`config.mk`:
```
export PLATFORM = ihp-sg13g2
export DESIGN_NAME = regfile_wb_scheduler
export DESIGN_NICKNAME = d
export VERILOG_FILES = /design/src/rtl/regfile_wb_scheduler.sv
export SDC_FILE = /design/constraint.sdc
export NUM_CORES = 1
export LEC_CHECK = 0
export BUFFER_PORTS_ARGS = -buffer_cell sg13g2_buf_2
export CELL_PAD_IN_SITES_DETAIL_PLACEMENT = 0
export CELL_PAD_IN_SITES_GLOBAL_PLACEMENT = 2
export CORE_AREA = 25 25 228 231
export DETAILED_ROUTE_END_ITERATION = 8
export DIE_AREA = 0 0 253 256
export PLACE_DENSITY = 0.83
export REMOVE_ABC_BUFFERS = 1
export SLEW_MARGIN = 10
export SYNTH_ARGS = -nofsm -noshare
export SYNTH_HDL_FRONTEND = slang
export SYNTH_SLANG_ARGS = --single-unit
```
`constraint.sdc`:
```
create_clock -name clock -period 1.5 [get_ports clock]
set_input_delay 0.3 -clock clock [delete_from_list [all_inputs] [get_ports clock]]
set_output_delay 0.3 -clock clock [all_outputs]
set_load 0.005 [all_outputs]
```
`src/rtl/regfile_wb_scheduler.sv`:
```
// Write-back scheduler: arbitrates the single register-file write port between
// the ALU path and a load-return FIFO, tracks pending loads and stalls decode.
module regfile_wb_scheduler #(
  parameter int unsigned DEPTH        = 2,
  parameter int unsigned STARVE_LIMIT = 4
) (
  input  logic        clock,
  input  logic        reset,
  input  logic        alu_valid,
  input  logic [4:0]  alu_rd,
  input  logic [31:0] alu_data,
  output logic        alu_ready,
  input  logic        lsu_issue,
  input  logic [4:0]  lsu_issue_rd,
  input  logic        lsu_valid,
  input  logic [4:0]  lsu_rd,
  input  logic [31:0] lsu_data,
  output logic        lsu_ready,
  input  logic        dec_valid,
  input  logic [4:0]  dec_ra,
  input  logic [4:0]  dec_rb,
  input  logic [4:0]  dec_rd,
  output logic        stall,
  output logic [4:0]  wa,
  output logic [31:0] wda,
  output logic        reg_wr
);

  localparam int unsigned AW = $clog2(DEPTH);
  localparam int unsigned SW = $clog2(STARVE_LIMIT + 1);

  logic [4:0]    fifo_rd   [DEPTH];
  logic [31:0]   fifo_data [DEPTH];
  logic [AW-1:0] rd_ptr;
  logic [AW-1:0] wr_ptr;
  logic [AW:0]   count;
  logic [SW-1:0] starve_cnt;
  logic [31:1]   busy;
  logic          src_lsu;

  logic          fifo_nonempty;
  logic          force_head;
  logic          alu_grant;
  logic          pop;
  logic          push;
  logic [31:0]   busy_full;
  logic [31:0]   busy_nxt;

  always_comb begin
    fifo_nonempty = (count != '0);
    force_head    = (starve_cnt == SW'(STARVE_LIMIT)) && fifo_nonempty;
    alu_ready     = !force_head;
    lsu_ready     = (count < (AW+1)'(DEPTH));
    alu_grant     = alu_valid && !force_head;
    pop           = !alu_grant && fifo_nonempty;
    push          = lsu_valid && lsu_ready;
  end

  // Bit 0 of the full vector is tied low so x0 never reports busy.
  always_comb begin
    busy_full = {busy, 1'b0};
    stall     = dec_valid && (busy_full[dec_ra] || busy_full[dec_rb] || busy_full[dec_rd]);
  end

  // Clear from the committing load write first, then set, so set wins.
  always_comb begin
    busy_nxt = {busy, 1'b0};
    if (reg_wr && src_lsu)
      busy_nxt[wa] = 1'b0;
    if (lsu_issue && (lsu_issue_rd != '0))
      busy_nxt[lsu_issue_rd] = 1'b1;
  end

  always_ff @(posedge clock) begin
    if (push) begin
      fifo_rd[wr_ptr]   <= lsu_rd;
      fifo_data[wr_ptr] <= lsu_data;
    end
  end

  always_ff @(posedge clock) begin
    if (!reset) begin
      rd_ptr     <= '0;
      wr_ptr     <= '0;
      count      <= '0;
      starve_cnt <= '0;
      busy       <= '0;
      src_lsu    <= 1'b0;
      reg_wr     <= 1'b0;
      wa         <= '0;
      wda        <= '0;
    end else begin
      if (push)
        wr_ptr <= wr_ptr + 1'b1;
      if (pop)
        rd_ptr <= rd_ptr + 1'b1;
      count <= count + (AW+1)'(push) - (AW+1)'(pop);

      if (!fifo_nonempty || pop)
        starve_cnt <= '0;
      else if (starve_cnt != SW'(STARVE_LIMIT))
        starve_cnt <= starve_cnt + 1'b1;

      busy <= busy_nxt[31:1];

      reg_wr <= 1'b0;
      if (alu_grant) begin
        src_lsu <= 1'b0;
        if (alu_rd != '0) begin
          reg_wr <= 1'b1;
          wa     <= alu_rd;
          wda    <= alu_data;
        end
      end else if (pop) begin
        src_lsu <= 1'b1;
        if (fifo_rd[rd_ptr] != '0) begin
          reg_wr <= 1'b1;
          wa     <= fifo_rd[rd_ptr];
          wda    <= fifo_data[rd_ptr];
        end
      end
    end
  end

endmodule

```
==> flow_summary.json, run 1 <==
{
  "run_status": "finished with violations",
  "failed_checks": "max-fanout violations, negative setup slack",
  "clkSinkCount": 152,
  "final.setup.worst_slack_ns": -0.135,
  "power.share.combinational": 0.113,
  "main_combinational_cell_family_by_area_after_synthesis": "multiplexers",
  "tap-cell-count": 0,
  "commonest_non_fill_non_tap_cells_in_the_layout": "157 x sg13g2_mux2_1, 155 x sg13g2_buf_2, 152 x sg13g2_tiehi, 132 x sg13g2_dfrbpq_1, 59 x sg13g2_buf_1",
  "setup.worst_path.start_class": "flip-flop",
  "first_pass_grt_wire_length_um": 46700,
  "synth-simple-area-share": 0.129,
  "switching_share": 0.175,
  "powerDensity_mw_per_mm2": 657,
  "final_min_period_ns": 1.64,
  "cts.htree.levels": 5,
  "flops_latches_synth": 152,
  "totalNegativeSetupSlack_ns": -0.135,
  "max_fanout_violation_count": 1,
  "drv_cap": 0,
  "worst_pin_slew_ns": 0.337,
  "setup_viol_count_final": 1,
  "post_synth_cell_types": 35,
  "syn-cell-area_mm2": 0.0150,
  "io_buffer_count": 140,
  "drt_pre_antenna_iters": 4,
  "start_util": 0.363,
  "place_worst_setup_slack_ns": -0.0778,
  "detail_route.drc_violations": 0,
  "die_area_mm2": 0.0648,
  "fillers": 2473,
  "routabilityCongestion": 0.544,
  "cp_required_ns": 1.20,
  "multi_input_comb_area_mm2": 0.00668,
  "drt_wirelength_um": 30700,
  "route.vias.total": 5926,
  "n_antenna_cell": 0,
  "internal_power_w": 0.0103,
  "grt_start_max_net_pins": 17,
  "path_type_of_the_worst_min_delay_path": "in2reg",
  "worst_setup_path_startpoint": "busy[16]",
  "clock_skew_ns": 0.0133,
  "biggest_fanout_along_the_worst_timing_path": 4,
  "synth-seq-area-share": 0.496,
  "fp.coreArea_mm2": 0.0413,
  "seq_power_share": 0.521,
  "ff_latch_area_mm2": 0.00748,
  "grt_use_total": 0.0632,
  "floorplan.rows": 54,
  "final.hold.worst_slack_ns": 0.104,
  "post_synth_xor_area_fraction": 0.00290,
  "critPathArrivalTime_ns": 1.34,
  "post-route-util": 0.459,
  "post_route_cells_drive_above_1_share": 0.278,
  "min-delay-start": "reset",
  "fin_nets": 1181,
  "ys_warn_count": 1,
  "clock_latency_ns": 0.37,
  "synth-compound-area-share": 0.0680,
  "peakVddDrop_mv": 6.56,
  "netSwitchingPower_w": 0.00218,
  "postCtsHoldBufs": 0,
  "grt_pass1_vias": 6648,
  "overall_die_height_um": 256,
  "detail_route.vias_per_cell": 5.45,
  "fmax_mhz": 612,
  "globalRouteOverflowTotal": 0,
  "cts_buffers": 49,
  "min_period_over_period": 1.09,
  "path_clk_slew_ns": 0.02,
  "grt_setup_unrepaired": "true",
  "fraction_of_synthesized_area_in_multiplexers": 0.244,
  "p_clk_frac": 0.367,
  "areaGrowthSynthToFinish_pct": 26.5,
  "layout.cells.most_common": "sg13g2_mux2_1",
  "cts_tree": "done",
  "io_pins": 141,
  "syn_avg_cell_area_um2": 21.2,
  "hold_violations": 0,
  "slew-limit-headroom": 0.866,
  "end_kind": "output pin",
  "number_of_antenna_violations_at_the_first_check_in_global_routing": 0,
  "detail_route.iter0.violations": 260,
  "clock_tree.buffer_depth": 3,
  "timing_max_transition_violations_final": 0,
  "post-dp-hpwl_um": 24600,
  "routedWlPerCell_um": 28.3,
  "syn_inst": 708,
  "route.antenna.remaining_nets": 0,
  "leakagePower_nw": 1510,
  "cts_root_buf": "sg13g2_buf_8",
  "setup.worst_path.class": "reg2out",
  "die_width_um": 253
}
critical path, stage by stage (launching register included):
cell and delay [ns]:
sg13g2_dfrbpq_1 0.21, sg13g2_mux4_1 0.19, sg13g2_mux2_1 0.13, sg13g2_a221oi_1 0.14, sg13g2_and3_1 0.16, sg13g2_a21oi_2 0.05
sg13g2_buf_2 0.08
cell families (layout without fill, tap and decap cells):
logic type | count (synthesis) | after routing
flops | 152 | 152
other cells | 1 | 152
simple gates | 217 | 217
compound gates | 86 | 86
mux | 179 | 179
xor+xnor | 3 | 3
buf+inv | 70 | 298
stage by stage:
step	power (W)	cell area (µm²)	cells
after floorplan	0.00745	15300	802
after global placement	0.00792	17300	1022
after detailed placement	0.00794	17300	1022
after CTS	0.0126	18900	1080
after global routing	0.0130	19000	1087
final	0.0125	19000	1087
power groups by stage:
stage | Clock (W) | Combinational, W | Sequential (W)
2_1_floorplan | 0 | 0.000981 | 0.00647
3_3_place_gp | 0 | 0.00140 | 0.00652
3_5_place_dp | 0 | 0.00140 | 0.00654
4_1_cts | 0.00465 | 0.00141 | 0.00650
5_1_grt | 0.00486 | 0.00155 | 0.00655
6_report | 0.00457 | 0.00140 | 0.00649
metal layers:
metal / vias to the layer above / routed length [µm] / track usage
Metal5: - / 0 / 0
Metal4: 0 / 511 / 0
Metal3: 63 / 14200 / 0.107
Metal2: 2608 / 16000 / 0.150
Metal1: 3255 / - / -
path summary, 6_finish.rpt:
kind | endpoint | slack, ns | cells past startpoint
worst max-delay path | stall | -0.14 | 6
worst max register to register | wda[14] | 0.14 | 8
worst min-delay path | src_lsu | 0.10 | 3
worst min register to register | wda[27] | 0.29 | 2
flip-flops by register name, indices dropped and copies added (netlist names), named ones only:
name / cells
wda: 32
count: 2
fifo_rd: 10
fifo_data: 64
busy: 31
wa: 5
reg_wr: 1
starve_cnt: 3
rd_ptr: 1
src_lsu: 1
wr_ptr: 1
cells in the mapped netlist:
cell type	count	area [µm²]
sg13g2_mux2_1	157	2850
sg13g2_dfrbpq_1	152	7450
sg13g2_nor2_1	46	334
sg13g2_nand2_1	45	327
sg13g2_nand2b_1	39	354
sg13g2_buf_1	33	240
sg13g2_a22oi_1	32	347
sg13g2_a21oi_2	29	421
sg13g2_nand2_2	29	316
sg13g2_mux4_1	21	800
sg13g2_a21oi_1	14	127
sg13g2_inv_1	13	70.8
sg13g2_nor3_1	13	118
sg13g2_nor2b_1	12	109
sg13g2_buf_2	10	90.7
sg13g2_nand4_1	8	87.1
sg13g2_buf_16	7	318
sg13g2_buf_8	7	165
sg13g2_and3_1	6	76.2
sg13g2_nand3_1	6	54.4
sg13g2_o21ai_1	6	54.4
sg13g2_a221oi_1	4	58.1
sg13g2_nand3b_1	3	38.1
sg13g2_nor4_1	3	32.7
sg13g2_and2_1	2	18.1
sg13g2_xnor2_1	2	29.0
sg13g2_a21o_1	1	12.7
sg13g2_mux2_2	1	20.0
sg13g2_nor2_2	1	10.9
sg13g2_nor3_2	1	16.3
sg13g2_nor4_2	1	21.8
sg13g2_or2_1	1	9.07
sg13g2_or4_1	1	14.5
sg13g2_tiehi	1	7.26
sg13g2_xor2_1	1	14.5
final cells by class:
| class | count | share of cell area |
|---|---|---|
| clock inverter | 8 | 0.00229 |
| multi-input combinational | 485 | 0.352 |
| tie | 152 | 0.0581 |
| inverter | 13 | 0.00373 |
| sequential | 152 | 0.394 |
| timing repair buffer | 228 | 0.110 |
| clock buffer | 49 | 0.0793 |
timing repair:
action                     in CTS  in global routing
pin swaps                       3                  5
setup endpoints to repair       1                 35
gates resized for setup        14                 12
hold endpoints to repair        0                  0
setup buffers                   1                  7
No activity file was read; power rests on OpenSTA's default activity.
==> run 2: changes to the inputs <==
--- a/config.mk
+++ b/config.mk
@@ -5,13 +5,15 @@
 export SDC_FILE = /design/constraint.sdc
 export NUM_CORES = 1
 export LEC_CHECK = 0
+export ABC_AREA = 1
 export BUFFER_PORTS_ARGS = -buffer_cell sg13g2_buf_2
 export CELL_PAD_IN_SITES_DETAIL_PLACEMENT = 0
 export CELL_PAD_IN_SITES_GLOBAL_PLACEMENT = 2
-export CORE_AREA = 25 25 228 231
+export CORE_AREA = 25 25 244 247
 export DETAILED_ROUTE_END_ITERATION = 8
-export DIE_AREA = 0 0 253 256
-export PLACE_DENSITY = 0.83
+export DIE_AREA = 0 0 269 272
+export PLACE_DENSITY = 0.82
+export RECOVER_POWER = 50
 export REMOVE_ABC_BUFFERS = 1
 export SLEW_MARGIN = 10
 export SYNTH_ARGS = -nofsm -noshare
==> run 2 against run 1 <==
  * The run still ends with max-fanout violations, negative setup slack unresolved
  * Final cell count increased by 38%
  * Utilization decreased by 3.9 points
  * Sequential share of layout area is 2.2 points lower
  * Largest cell class unchanged
  * Clock-buffer cell count unchanged
  * Sequential power is 2% lower
  * Clock skew decreased by 0.0034 ns
  * Largest power group unchanged
  * Synthesized cell count is 53% higher
  * Via count up 34%
==> flow_summary.json, run 2 <==
{
  "slew-limit-headroom": 0.844,
  "drv_cap": 0,
  "post-route-util": 0.420,
  "most_frequent_cell_on_critical_path": "sg13g2_nand2_1",
  "reg.largest.list": "fifo_data: 64 flops, wda: 32 flops, busy: 31 flops",
  "final.setup.worst_slack_ns": -0.0777,
  "post_route_cells_drive_above_1_share": 0.237,
  "areaGrowthSynthToFinish_pct": 29.2,
  "start_util": 0.325,
  "clock_tree.buffer_depth": 3,
  "fmax_mhz": 634,
  "drt_wirelength_um": 36800,
  "first_pass_grt_wire_length_um": 56100,
  "overall_die_height_um": 272,
  "syn-cell-area_mm2": 0.0156,
  "detail_route.iter0.violations": 334,
  "critical_path.max_stage_delay_ns": 0.20,
  "fp.coreArea_mm2": 0.0479,
  "post-dp-hpwl_um": 29700,
  "leakagePower_nw": 1820,
  "floorplan.rows": 58,
  "top_register": "fifo_data",
  "synthDominantAreaCellType": "sg13g2_dfrbpq_1",
  "powerDensity_mw_per_mm2": 614,
  "die_area_mm2": 0.0732,
  "cp.buffers_inverters": 3,
  "grt_start_max_net_pins": 17,
  "path_clk_slew_ns": 0.03,
  "ff_latch_area_mm2": 0.00747,
  "biggest_fanout_along_the_worst_timing_path": 3,
  "failed_checks": "max-fanout violations, negative setup slack",
  "routabilityCongestion": 0.510,
  "multi_input_comb_area_mm2": 0.00678,
  "post_synth_cell_types": 31,
  "syn_inst": 1085,
  "yosys.cell_count.top_type": "sg13g2_nand2_1",
  "routedWlPerCell_um": 24.5,
  "ys_warn_count": 1,
  "clock_latency_ns": 0.37,
  "min_period_over_period": 1.05,
  "cp_required_ns": 1.20,
  "clock_skew_ns": 0.00992,
  "postCtsHoldBufs": 0,
  "setup_viol_count_final": 1,
  "n_antenna_cell": 0,
  "detail_route.vias_per_cell": 5.31,
  "io_buffer_count": 140,
  "largest_register_ff_count": 64,
  "synth-seq-area-share": 0.479,
  "cts_buffers": 49,
  "setup.worst_path.class": "reg2out",
  "layout.cells.most_common": "sg13g2_nand2_1",
  "critical_path.cell_chain": "inv_4, buf_1, nand2_1, nand3_1, nand3_1, nand2_1, nand2_1, nand2b_1, nor2b_2, nor2_1, nor2b_1, nor2b_1, buf_2",
  "drt_pre_antenna_iters": 4,
  "fin_nets": 1592,
  "syn_avg_cell_area_um2": 14.3,
  "cts.htree.levels": 5,
  "final_min_period_ns": 1.58,
  "route.vias.total": 7951,
  "cts_tree": "done",
  "end_kind": "output pin",
  "worst_pin_slew_ns": 0.391,
  "clkSinkCount": 152,
  "run_status": "finished with violations",
  "timing_max_transition_violations_final": 0,
  "tap-cell-count": 0,
  "post_synth_most_frequent_cells": "240 x sg13g2_nand2_1, 158 x sg13g2_a21oi_1, 152 x sg13g2_dfrbpq_1, 102 x sg13g2_inv_1, 84 x sg13g2_o21ai_1",
  "commonest_non_fill_non_tap_cells_in_the_layout": "226 x sg13g2_nand2_1, 156 x sg13g2_a21oi_1, 152 x sg13g2_tiehi, 137 x sg13g2_dfrbpq_1, 130 x sg13g2_buf_1",
  "hold_violations": 0,
  "globalRouteOverflowTotal": 0,
  "max_fanout_violation_count": 1,
  "path_type_of_the_worst_min_delay_path": "in2reg",
  "grt_use_total": 0.0668,
  "detail_route.drc_violations": 0,
  "fillers": 3113,
  "dominant_synthesized_flop_cell": "sg13g2_dfrbpq_1",
  "yosys.area.top_type_share": 0.479,
  "number_of_antenna_violations_at_the_first_check_in_global_routing": 0,
  "worst_path_dominant_cell_family": "simple AND/OR/NAND/NOR gates",
  "die_width_um": 269,
  "grt_pass1_vias": 8421,
  "peakVddDrop_mv": 15.3,
  "grt_setup_unrepaired": "true",
  "io_pins": 141,
  "area_contributors_post_synth": "sg13g2_dfrbpq_1 48%, sg13g2_nand2_1 11%, sg13g2_a21oi_1 9.2%, sg13g2_o21ai_1 4.9%, sg13g2_nor2_2 4.6%",
  "cts_root_buf": "sg13g2_buf_8",
  "cell_with_the_biggest_individual_delay_on_the_critical_path": "sg13g2_dfrbpq_2",
  "setup.worst_path.start_class": "flip-flop",
  "cell_count_after_placement": 1427,
  "critPathArrivalTime_ns": 1.28,
  "route.antenna.remaining_nets": 0,
  "flops_latches_synth": 152,
  "post_layout_nonfiller_instances": 1498
}
## run 2: per-stage QoR
step | area, µm² | setup WS, ns | hold slack (ns) | power [W] | setup TNS, ns
final | 20100 | -0.0777 | 0.114 | 0.0123 | -0.0777
after global routing | 20100 | -0.191 | 0.0828 | 0.0128 | -3.75
after CTS | 20000 | -0.0981 | 0.0856 | 0.0124 | -0.0981
after detailed placement | 18300 | -0.0635 | 0.279 | 0.00779 | -0.0635
after global placement | 18300 | -0.0496 | 0.267 | 0.00777 | -0.0496
after floorplan | 15900 | -0.627 | 0.256 | 0.00716 | -55.09
## run 2: final cells by class
type / count / share of cell area
tie: 152 / 0.0549
sequential: 152 / 0.372
multi-input combinational: 758 / 0.338
clock buffer: 49 / 0.0749
inverter: 106 / 0.0325
timing repair buffer: 273 / 0.126
clock inverter: 8 / 0.00217
## run 2: per-layer routing
| metal | global-route usage | vias to the layer above | wire [µm] |
|---|---|---|---|
| Metal1 | - | 4304 | - |
| Metal3 | 0.115 | 77 | 17600 |
| Metal4 | 0 | 0 | 437 |
| Metal5 | 0 | - | 0 |
| Metal2 | 0.156 | 3570 | 18700 |
## run 2: cells by family after synthesis
logic type,after synthesis,synth area share
other,1,0.000467
xor gates and xnor gates,2,0.00187
and+or+nand+nor,475,0.251
buffers and inverters,174,0.0895
DFF,152,0.479
muxes,4,0.00467
AOI/OAI and AO/OA,277,0.173
## run 2: worst paths after layout
kind | startpoint | cells past startpoint | slack, ns | endpoint
min | lsu_data[14] | 3 | 0.11 | fifo_data[1][14]
max reg2reg | count[0] | 13 | 0.03 | wda[17]
max | busy[3] | 13 | -0.08 | stall
min reg2reg | starve_cnt[0] | 1 | 0.28 | starve_cnt[0]
## run 2: timing repair
item | CTS | global route
resized for setup | 31 | 39
pin swaps | 4 | 14
cloned | 0 | 0
setup buffers | 1 | 14
setup endpoints to repair | 1 | 21
## run 2: power by group
| part | switching (W) | internal, W | total (W) |
|---|---|---|---|
| Clock | 0.00143 | 0.00318 | 0.00460 |
| Sequential | 0.000190 | 0.00614 | 0.00633 |
| Combinational | 0.000817 | 0.000595 | 0.00141 |
## run 2: worst register-to-register path: stages, from the launching register on
cell	delay [ns]
sg13g2_dfrbpq_1	0.18
sg13g2_nor2_2	0.08
sg13g2_inv_1	0.08
sg13g2_and3_2	0.11
sg13g2_nor2b_1	0.16
sg13g2_buf_1	0.14
sg13g2_nor2_2	0.05
sg13g2_nand2_2	0.04
sg13g2_nand2_2	0.09
sg13g2_inv_8	0.08
sg13g2_buf_2	0.18
sg13g2_nor2_2	0.06
sg13g2_a21oi_2	0.07
sg13g2_nor2_2	0.03
==> run 3: changes to the inputs <==
--- a/config.mk
+++ b/config.mk
@@ -10,6 +10,7 @@
 export CELL_PAD_IN_SITES_DETAIL_PLACEMENT = 0
 export CELL_PAD_IN_SITES_GLOBAL_PLACEMENT = 2
 export CORE_AREA = 25 25 244 247
+export CTS_BUF_LIST = sg13g2_buf_16
 export DETAILED_ROUTE_END_ITERATION = 8
 export DIE_AREA = 0 0 269 272
 export PLACE_DENSITY = 0.82
==> run 3 against run 2 <==
  * The run still ends with max-fanout violations, negative setup slack unresolved
  * Die area did not move
  * Worst hold slack better by 0.085 ns
  * Maximum frequency is 1.9% higher
  * Largest cell class unchanged
==> flow_summary.json, run 3 (synthesized netlist as in run 2, its figures left out) <==
{
  "setup_viol_count_final": 2,
  "clkSinkCount": 152,
  "start_util": 0.325,
  "largest_register_ff_count": 64,
  "clock_tree.buffer_depth": 3,
  "slew-limit-headroom": 0.832,
  "final.setup.worst_slack_ns": -0.0487,
  "biggest_fanout_along_the_worst_timing_path": 3,
  "top_register": "fifo_data",
  "post-dp-hpwl_um": 29700,
  "route.antenna.remaining_nets": 0,
  "floorplan.rows": 58,
  "commonest_non_fill_non_tap_cells_in_the_layout": "221 x sg13g2_nand2_1, 155 x sg13g2_a21oi_1, 152 x sg13g2_tiehi, 147 x sg13g2_buf_1, 136 x sg13g2_dfrbpq_1",
  "peakVddDrop_mv": 8.72,
  "timing_max_transition_violations_final": 0,
  "first_pass_grt_wire_length_um": 56600,
  "groute.layer.metal4.usage": 0,
  "routabilityCongestion": 0.510,
  "layout.cells.most_common": "sg13g2_nand2_1",
  "grt_start_max_net_pins": 17,
  "die_width_um": 269,
  "reg2reg_setup_slack_ns": -0.05,
  "worst_pin_slew_ns": 0.421,
  "run_status": "finished with violations",
  "fin_nets": 1613,
  "drt_wirelength_um": 37400,
  "hold_depth": 3,
  "grt_setup_unrepaired": "true",
  "setup.worst_path.start_class": "flip-flop",
  "grt_use_total": 0.0673,
  "detail_route.vias_per_cell": 5.33,
  "cts_buffers": 49,
  "overall_die_height_um": 272,
  "path_type_of_the_worst_min_delay_path": "in2reg",
  "detail_route.iter0.violations": 326,
  "drv_cap": 0,
  "io_buffer_count": 140,
  "io_pins": 141,
  "routedWlPerCell_um": 24.6,
  "grt_pass1_vias": 8453,
  "max_fanout_violation_count": 1,
  "fmax_mhz": 646,
  "clock_latency_ns": 0.29,
  "number_of_antenna_violations_at_the_first_check_in_global_routing": 0,
  "final_min_period_ns": 1.55,
  "grt_util_metal2": 0.159,
  "leakagePower_nw": 1790,
  "total_power_w": 0.0142,
  "detail_route.drc_violations": 0,
  "hold_violations": 0,
  "cts_root_buf": "sg13g2_buf_16",
  "areaGrowthSynthToFinish_pct": 35.4,
  "clock_skew_ns": 0.00568,
  "grt.metal3_usage": 0.115,
  "cts_tree": "done",
  "failed_checks": "max-fanout violations, negative setup slack",
  "setup.worst_path.class": "reg2reg",
  "reg2regPathDepth": 18,
  "path_clk_slew_ns": 0.02,
  "tap-cell-count": 0,
  "reg.largest.list": "fifo_data: 64 flops, wda: 32 flops, busy: 31 flops",
  "n_antenna_cell": 0,
  "totalNegativeSetupSlack_ns": -0.0512,
  "cp_required_ns": 1.66,
  "post_route_cells_drive_above_1_share": 0.245,
  "critPathArrivalTime_ns": 1.71,
  "fp.coreArea_mm2": 0.0479,
  "cts.htree.levels": 5,
  "globalRouteOverflowTotal": 0,
  "route.vias.total": 8090,
  "post-route-util": 0.440,
  "drt_pre_antenna_iters": 4,
  "die_area_mm2": 0.0732,
  "grt_most_used_layer": "Metal2",
  "min_period_over_period": 1.03,
  "powerDensity_mw_per_mm2": 675,
  "end_kind": "flip-flop"
}
==> run 3: cell types whose count changed in the layout (fill, tap and decap cells not counted), moves of 2 or more <==
cell            change
sg13g2_buf_1       +17
sg13g2_buf_16      +33
sg13g2_buf_4        +2
sg13g2_buf_8       -31
sg13g2_inv_1        -5
sg13g2_inv_4        +5
sg13g2_nand2_1      -5
sg13g2_nand2_2      +5
sg13g2_nor2b_1      -2
sg13g2_nor2b_2      +2
==> run 3: layout make-up <==
cell class	instances	area (µm²)
Clock inverter	8	43.5
Clock buffer	49	2220
Multi-Input combinational cell	758	6810
Fill cell	3026	26800
Timing Repair Buffer	294	2730
Tie cell	152	1100
Sequential cell	152	7480
Inverter	106	680
==> run 3: final timing paths <==
check | start | to
min | lsu_data[31] | fifo_data[1][31]
min reg2reg | starve_cnt[0] | starve_cnt[0]
max reg2reg | busy[22] | busy[22]
max | busy[22] | busy[22]
==> run 3: where the power goes <==
| group | internal (W) | switching [W] |
|---|---|---|
| registers | 0.00615 | 0.000193 |
| logic | 0.000613 | 0.000827 |
| clock network | 0.00474 | 0.00168 |
| total | 0.0115 | 0.00270 |
==> run 3: critical path, stage by stage (launching register included) <==
cell,delay (ns)
sg13g2_dfrbpq_2,0.21
sg13g2_buf_1,0.08
sg13g2_buf_1,0.06
sg13g2_buf_1,0.07
sg13g2_buf_1,0.08
sg13g2_buf_1,0.08
sg13g2_buf_1,0.07
sg13g2_buf_1,0.06
sg13g2_buf_1,0.06
sg13g2_buf_1,0.06
sg13g2_buf_1,0.06
sg13g2_buf_1,0.06
sg13g2_buf_1,0.06
sg13g2_buf_1,0.07
sg13g2_buf_1,0.08
sg13g2_buf_1,0.07
sg13g2_buf_1,0.07
sg13g2_o21ai_1,0.05
sg13g2_a21oi_1,0.08
==> run 3: metrics by stage <==
| stage | cell area [µm²] | hold slack [ns] | worst slack [ns] | instances |
|---|---|---|---|---|
| after floorplan | 15900 | 0.256 | -0.627 | 1168 |
| after global placement | 18300 | 0.267 | -0.0496 | 1427 |
| after detailed placement | 18300 | 0.279 | -0.0635 | 1427 |
| after CTS | 20700 | 0.158 | -0.0208 | 1485 |
| after global routing | 21100 | 0.179 | -0.165 | 1519 |
| final | 21100 | 0.199 | -0.0487 | 1519 |
==> run 3: layer usage <==
layer   vias to the layer above  routed length, µm
Metal1                     4355                  -
Metal2                     3646              19200
Metal3                       87              17700
Metal4                        2                426
Metal5                        -                 14
==> run 3: what timing repair did <==
action	in CTS	in global routing
gates resized for setup	43	53
setup buffers	1	35
pin swaps	6	23
hold buffers	0	0
endpoints found under the setup margin	1	22
